File: config.mk
export PLATFORM = asap7
export DESIGN_NAME = rr_requester
export DESIGN_NICKNAME = d
export VERILOG_FILES = /design/src/rtl/rr_pkg.sv /design/src/rtl/rr_req_slot.sv /design/src/rtl/rr_requester.sv
export SDC_FILE = /design/constraint.sdc
export NUM_CORES = 1
export LEC_CHECK = 0
export BUFFER_PORTS_ARGS = -buffer_cell BUFx2_ASAP7_75t_R
export CAP_MARGIN = 20
export CELL_PAD_IN_SITES_DETAIL_PLACEMENT = 2
export CELL_PAD_IN_SITES_GLOBAL_PLACEMENT = 2
export CORE_MARGIN = 1.2
export CORE_UTILIZATION = 36
export CORNER = TC
export CTS_CLUSTER_DIAMETER = 5
export DETAILED_ROUTE_END_ITERATION = 8
export PLACE_DENSITY_LB_ADDON = 0.05
export SLEW_MARGIN = 20
export SYNTH_ARGS = -nofsm -noshare
export SYNTH_HDL_FRONTEND = slang
export SYNTH_SLANG_ARGS = --single-unit
File: constraint.sdc
# times in ps, capacitances in fF
create_clock -name clk -period 340 [get_ports clk]
set_input_delay 0 -clock clk [delete_from_list [all_inputs] [get_ports clk]]
set_output_delay 0 -clock clk [all_outputs]
set_load 0.5 [all_outputs]
File: src/rtl/rr_pkg.sv
// Shared constants, types and helpers for the round-robin requester slice.
// Latency: none (package only).
// Backpressure: not applicable.
package rr_pkg;
   localparam int REQS_DEF  = 4;
   localparam int CNT_W_DEF = 4;
   localparam int MAX_REQS  = 16;

   // Pending-job counter at the default width.
   typedef logic [CNT_W_DEF-1:0] pend_t;

   // True when the vector has at most one bit set.
   function automatic logic onehot0(input logic [MAX_REQS-1:0] v);
      return (v & (v - 16'd1)) == 16'd0;
   endfunction
endpackage

File: src/rtl/rr_req_slot.sv
// One client: pending-job counter, done/drop pulses, optional wait counter (RR_REQUESTER_STARVE_CHECK_EN).
// Latency: req is combinational from the counter; done/drop/starve are registered, one cycle after the edge.
// Backpressure: a job arriving while the counter is full and no grant is taken is dropped and flagged.
module rr_req_slot #(
   parameter int CNT_W    = 4,
   parameter int MAX_WAIT = 8
) (
   input  logic clk,
   input  logic rst,
   input  logic job,
   input  logic grant,
   output logic req,
   output logic done,
   output logic drop,
   output logic starve
);
   logic [CNT_W-1:0] pend_q;
   logic             accept;
   logic             full;

   assign req    = (pend_q != '0);
   assign accept = grant & req;
   assign full   = &pend_q;

   // Pending counter: a job and a grant in the same cycle cancel, so nothing wraps or drops.
   always_ff @(posedge clk) begin
      if (rst) begin
         pend_q <= '0;
         done   <= 1'b0;
         drop   <= 1'b0;
      end else begin
         done <= accept;
         drop <= job & ~accept & full;
         if (job && !accept && !full)
            pend_q <= pend_q + CNT_W'(1);
         else if (accept && !job)
            pend_q <= pend_q - CNT_W'(1);
      end
   end

`ifdef RR_REQUESTER_STARVE_CHECK_EN
   localparam int WAIT_W = $clog2(MAX_WAIT + 1);

   logic [WAIT_W-1:0] wait_cnt;
   logic              starve_q;

   // Wait counter: counts ungranted request cycles, saturates at MAX_WAIT, sets a sticky flag on arrival.
   always_ff @(posedge clk) begin
      if (rst) begin
         wait_cnt <= '0;
         starve_q <= 1'b0;
      end else if (!req || accept) begin
         wait_cnt <= '0;
      end else if (wait_cnt != WAIT_W'(MAX_WAIT)) begin
         wait_cnt <= wait_cnt + WAIT_W'(1);
         if (wait_cnt == WAIT_W'(MAX_WAIT - 1))
            starve_q <= 1'b1;
      end
   end

   assign starve = starve_q;
`else
   logic unused_cfg;
   assign unused_cfg = (MAX_WAIT > 0);
   assign starve     = 1'b0;
`endif
endmodule

File: src/rtl/rr_requester.sv
// Per-client job counting in front of an external arbiter, with sticky protocol checking; optional starvation check via RR_REQUESTER_STARVE_CHECK_EN.
// Latency: reqs_o combinational from registered counters; done_o/drop_o/proto_err_o/starve_o one cycle after the edge.
// Backpressure: jobs beyond counter capacity are dropped with a drop_o pulse; requests persist until granted.
module rr_requester
   import rr_pkg::*;
#(
   parameter int REQS     = REQS_DEF,
   parameter int CNT_W    = CNT_W_DEF,
   parameter int MAX_WAIT = 8
) (
   input  logic            clk,
   input  logic            rst,
   input  logic [REQS-1:0] job_i,
   output logic [REQS-1:0] reqs_o,
   input  logic [REQS-1:0] grants_i,
   input  logic            any_grant_i,
   output logic [REQS-1:0] done_o,
   output logic [REQS-1:0] drop_o,
   output logic            proto_err_o,
   output logic [REQS-1:0] starve_o
);
   logic proto_bad;

   for (genvar k = 0; k < REQS; k++) begin : g_slot
      rr_req_slot #(
         .CNT_W    (CNT_W),
         .MAX_WAIT (MAX_WAIT)
      ) u_slot (
         .clk    (clk),
         .rst    (rst),
         .job    (job_i[k]),
         .grant  (grants_i[k]),
         .req    (reqs_o[k]),
         .done   (done_o[k]),
         .drop   (drop_o[k]),
         .starve (starve_o[k])
      );
   end

   // Arbiter contract: at most one winner, only requesters win, flag matches, someone wins when anyone asks.
   always_comb begin
      proto_bad = 1'b0;
      if (!onehot0(MAX_REQS'(grants_i)))        proto_bad = 1'b1;
      if ((grants_i & ~reqs_o) != '0)           proto_bad = 1'b1;
      if (any_grant_i != (|grants_i))           proto_bad = 1'b1;
      if ((reqs_o != '0) && (grants_i == '0))   proto_bad = 1'b1;
   end

   // Sticky error flag, cleared only by reset.
   always_ff @(posedge clk) begin
      if (rst) proto_err_o <= 1'b0;
      else     proto_err_o <= proto_err_o | proto_bad;
   end
endmodule

==> impl_metrics.env <==
export IMPL_synthArstFlopShare_pct=0
export IMPL_grt_pass1_wl_um=722
export IMPL_totalNegativeSetupSlack_ps=0
export IMPL_yosysTopAreaCellShare_pct=33.7
export IMPL_power_switching_mw=0.146
export IMPL_crit_type="reg2reg"
export IMPL_synth_most_common_cell="INVx1"
export IMPL_power_internal_mw=0.237
export IMPL_cts_tree="done"
export IMPL_worst_path_largest_cell_delay_ps=83
export IMPL_dp_hpwl_um=336
export IMPL_ys_warn_count=1
export IMPL_cap_violations=0
export IMPL_coreArea_um2=58.0
export IMPL_path_clk_slew_ps=44
export IMPL_relSlewSlack_pct=64.0
export IMPL_rsz0062_at_grt="false"
export IMPL_syn_cell_area_um2=21.7
export IMPL_cts_buffers=3
export IMPL_cp_end_kind="flop"
export IMPL_clk_insertion_delay_late_ps=50
export IMPL_crit_slowest_cell="DFFHQNx1"
export IMPL_tightest_slew_ps=115
export IMPL_grt_ovfl_total=0
export IMPL_hp_class="in2reg"
export IMPL_wl_m3_um=215
export IMPL_crit_required_ps=384
export IMPL_drc=0
export IMPL_critPathArrivalTime_ps=347
export IMPL_min_period_ps=303
export IMPL_first_pass_iters=4
export IMPL_cts_sinks=25
export IMPL_crit_family="simple AND/OR/NAND/NOR gates"
export IMPL_comb_power_share_pct=49.1
export IMPL_multi_input_comb_area_um2=11.1
export IMPL_gp_congestion=0.527
export IMPL_grt_pass1_vias=1621
export IMPL_htreeDepth=1
export IMPL_wire_per_inst_um=1.68
export IMPL_synth_common_cells="29 x INVx1, 25 x DFFHQNx1, 19 x BUFx2, 12 x NOR2x1"
export IMPL_ys_ff_latch=25
export IMPL_startpoint_type="flop"
export IMPL_dp_cells=241
export IMPL_crit_chain="OR4x1, OA211x2, FAx1, NOR2x1, AO22x2, XNOR2x1, AND2x2"
export IMPL_wl_m4_um=22
export IMPL_initialDrtViolationCount=31
export IMPL_powerDensity_mw_per_mm2=15500
export IMPL_min_period_over_period_pct=89.1
export IMPL_drive_above_1_share_pct=37.9
export IMPL_power_frac_seq_pct=40.8
export IMPL_cp_num_buf_inv=0
export IMPL_grt_max_degree=17
export IMPL_synth_cell_types=30
export IMPL_cts_root_buffer="BUFx2"
export IMPL_fmax_ghz=3.30
export IMPL_syn_instance_count=179
export IMPL_die_y_um=10.2
export IMPL_slew_violations=0
export IMPL_routed_via_density=5.85
export IMPL_vias=1515
export IMPL_area_delta_synth_final_pct=14.3
export IMPL_row_count=28
export IMPL_pwr_share_clk_pct=10.1
export IMPL_synthFlopType="DFFHQNx1"
export IMPL_drt_m2_wl_um=180
export IMPL_die_x_um=10.2
export IMPL_dieArea_um2=103
export IMPL_io_pins=28
export IMPL_n_antenna_cell=0
export IMPL_yosys_area_top_type="DFFHQNx1"
export IMPL_post_cts_setup_buffer_count=0
export IMPL_drtAntennaViolNets=0
export IMPL_setup_violations=0
export IMPL_regArea_um2=7.29
export IMPL_switching_share_pct=38.0
export IMPL_crit_path_max_fanout=5
export IMPL_synth_avg_cell_area_um2=0.121
export IMPL_initial_core_util_pct=37.3
export IMPL_stdcell_count=259
export IMPL_cellLeakagePower_nw=19.7
export IMPL_status="finished, final reports clean"
export IMPL_nets=218
export IMPL_hold_viol=0
export IMPL_fillers=392
export IMPL_io_buffers=23
export IMPL_synth_area_top_cells="DFFHQNx1 34%, BUFx2 6.4%, INVx1 5.9%, OR4x1 5.2%, NOR2x1 4.8%"
export IMPL_clock_skew_ps=4.41
export IMPL_wl_um=434
export IMPL_ir_drop_uv=2150
export IMPL_ys_seq_area_share_pct=33.7
export IMPL_clock_path_buffers=2
export IMPL_grt_use_total_pct=5.47
worst register-to-register path, delay by kind of cell (launching register included):
family,cells,stage delay (ps)
AOI/OAI and AO/OA,2,77
xor gates and xnor gates,1,12
adders and majority gates,1,34
DFF,1,83
and+or+nand+nor,3,90
timing repair:
item,in CTS,in global routing
hold buffers,13,1
endpoints found under the setup margin,0,0
gates resized for setup,0,0
endpoints found under the hold margin,10,1
power groups by stage:
stage                     logic (mW)  registers (mW)  clock network, mW
final                          0.188           0.156             0.0388
after global routing           0.198           0.158             0.0429
after CTS                      0.190           0.157             0.0403
after detailed placement       0.187           0.161                  0
after global placement         0.186           0.160                  0
after floorplan                0.168           0.160                  0
logic make-up (layout without fill, tap and decap cells):
logic type | Yosys count | count (layout) | share of synthesized area (%)
simple gates | 57 | 57 | 25.8
other cells | 1 | 4 | 0.202
flops | 25 | 25 | 33.7
buf+inv | 52 | 73 | 14.7
compound gates | 33 | 33 | 16.5
xor+xnor | 8 | 8 | 6.33
fa+ha+maj | 3 | 3 | 2.83
stage by stage:
stage | total power [mW] | util [%] | hold WS (ps) | cell area, um2 | setup slack (ps)
floorplan | 0.328 | - | 7.28 | 21.8 | 42.3
global placement | 0.346 | 40.4 | 34.0 | 23.4 | 42.8
detailed placement | 0.348 | 40.4 | 33.8 | 23.4 | 35.6
CTS | 0.387 | 42.6 | 0.0422 | 24.7 | 35.2
global route | 0.400 | 42.7 | 0.640 | 24.8 | 27.4
finish | 0.383 | 42.7 | 1.44 | 24.8 | 37.2
sequential cells by signal (all words and copies together) (netlist names):
name / flops
g_slot.u_slot.pend_q: 16
g_slot.u_slot.done: 4
g_slot.u_slot.drop: 4
proto_err_o: 1
cell usage in the layout, fill, tap and decap left out, drive strengths merged:
master and count:
AND4 10, TIELO 4, XNOR2 5, AND2 13, OAI21 2, OA21 4
BUF 44, OR5 1, AO32 2, AOI21 5, AO21 9, NOR2 12
NOR3 1, DFFHQN 25, OR3 2, XOR2 3, INV 29, OA211 9
NAND2 4, AO22 2, FA 3, AND3 2, OR4 12
path summary, 6_finish.rpt:
| kind | to | depth (start not counted) | slack [ps] | start |
|---|---|---|---|---|
| worst max-delay path | g_slot[0].u_slot.pend_q[2]$_SDFFE_PP0P_ | 7 | 37 | g_slot[0].u_slot.pend_q[0]$_SDFFE_PP0P_ |
| worst min-delay path | g_slot[2].u_slot.drop$_SDFF_PP0_ | 4 | 1 | rst |
| worst max register to register | g_slot[0].u_slot.pend_q[2]$_SDFFE_PP0P_ | 7 | 37 | g_slot[0].u_slot.pend_q[0]$_SDFFE_PP0P_ |
| worst min register to register | g_slot[0].u_slot.pend_q[3]$_SDFFE_PP0P_ | 2 | 77 | g_slot[0].u_slot.pend_q[3]$_SDFFE_PP0P_ |
final cells by class:
type | count | area share, %
tap | 56 | 6.60
inverter | 29 | 5.12
timing repair buffer | 40 | 12.0
tie | 4 | 0.707
clock buffer | 4 | 1.18
multi-input combinational | 101 | 45.0
sequential | 25 | 29.4
routing by layer:
metal  up-vias  GRT usage (%)  part of all wire, %
M7           -              0                    0
M3          63           11.7                   50
M2         821           11.8                   41
M6           0              0                    0
M4          19           1.36                  5.1
M1         612              -                    -
M5           0           1.50                  3.7
Power figures use the tool's default switching activity.
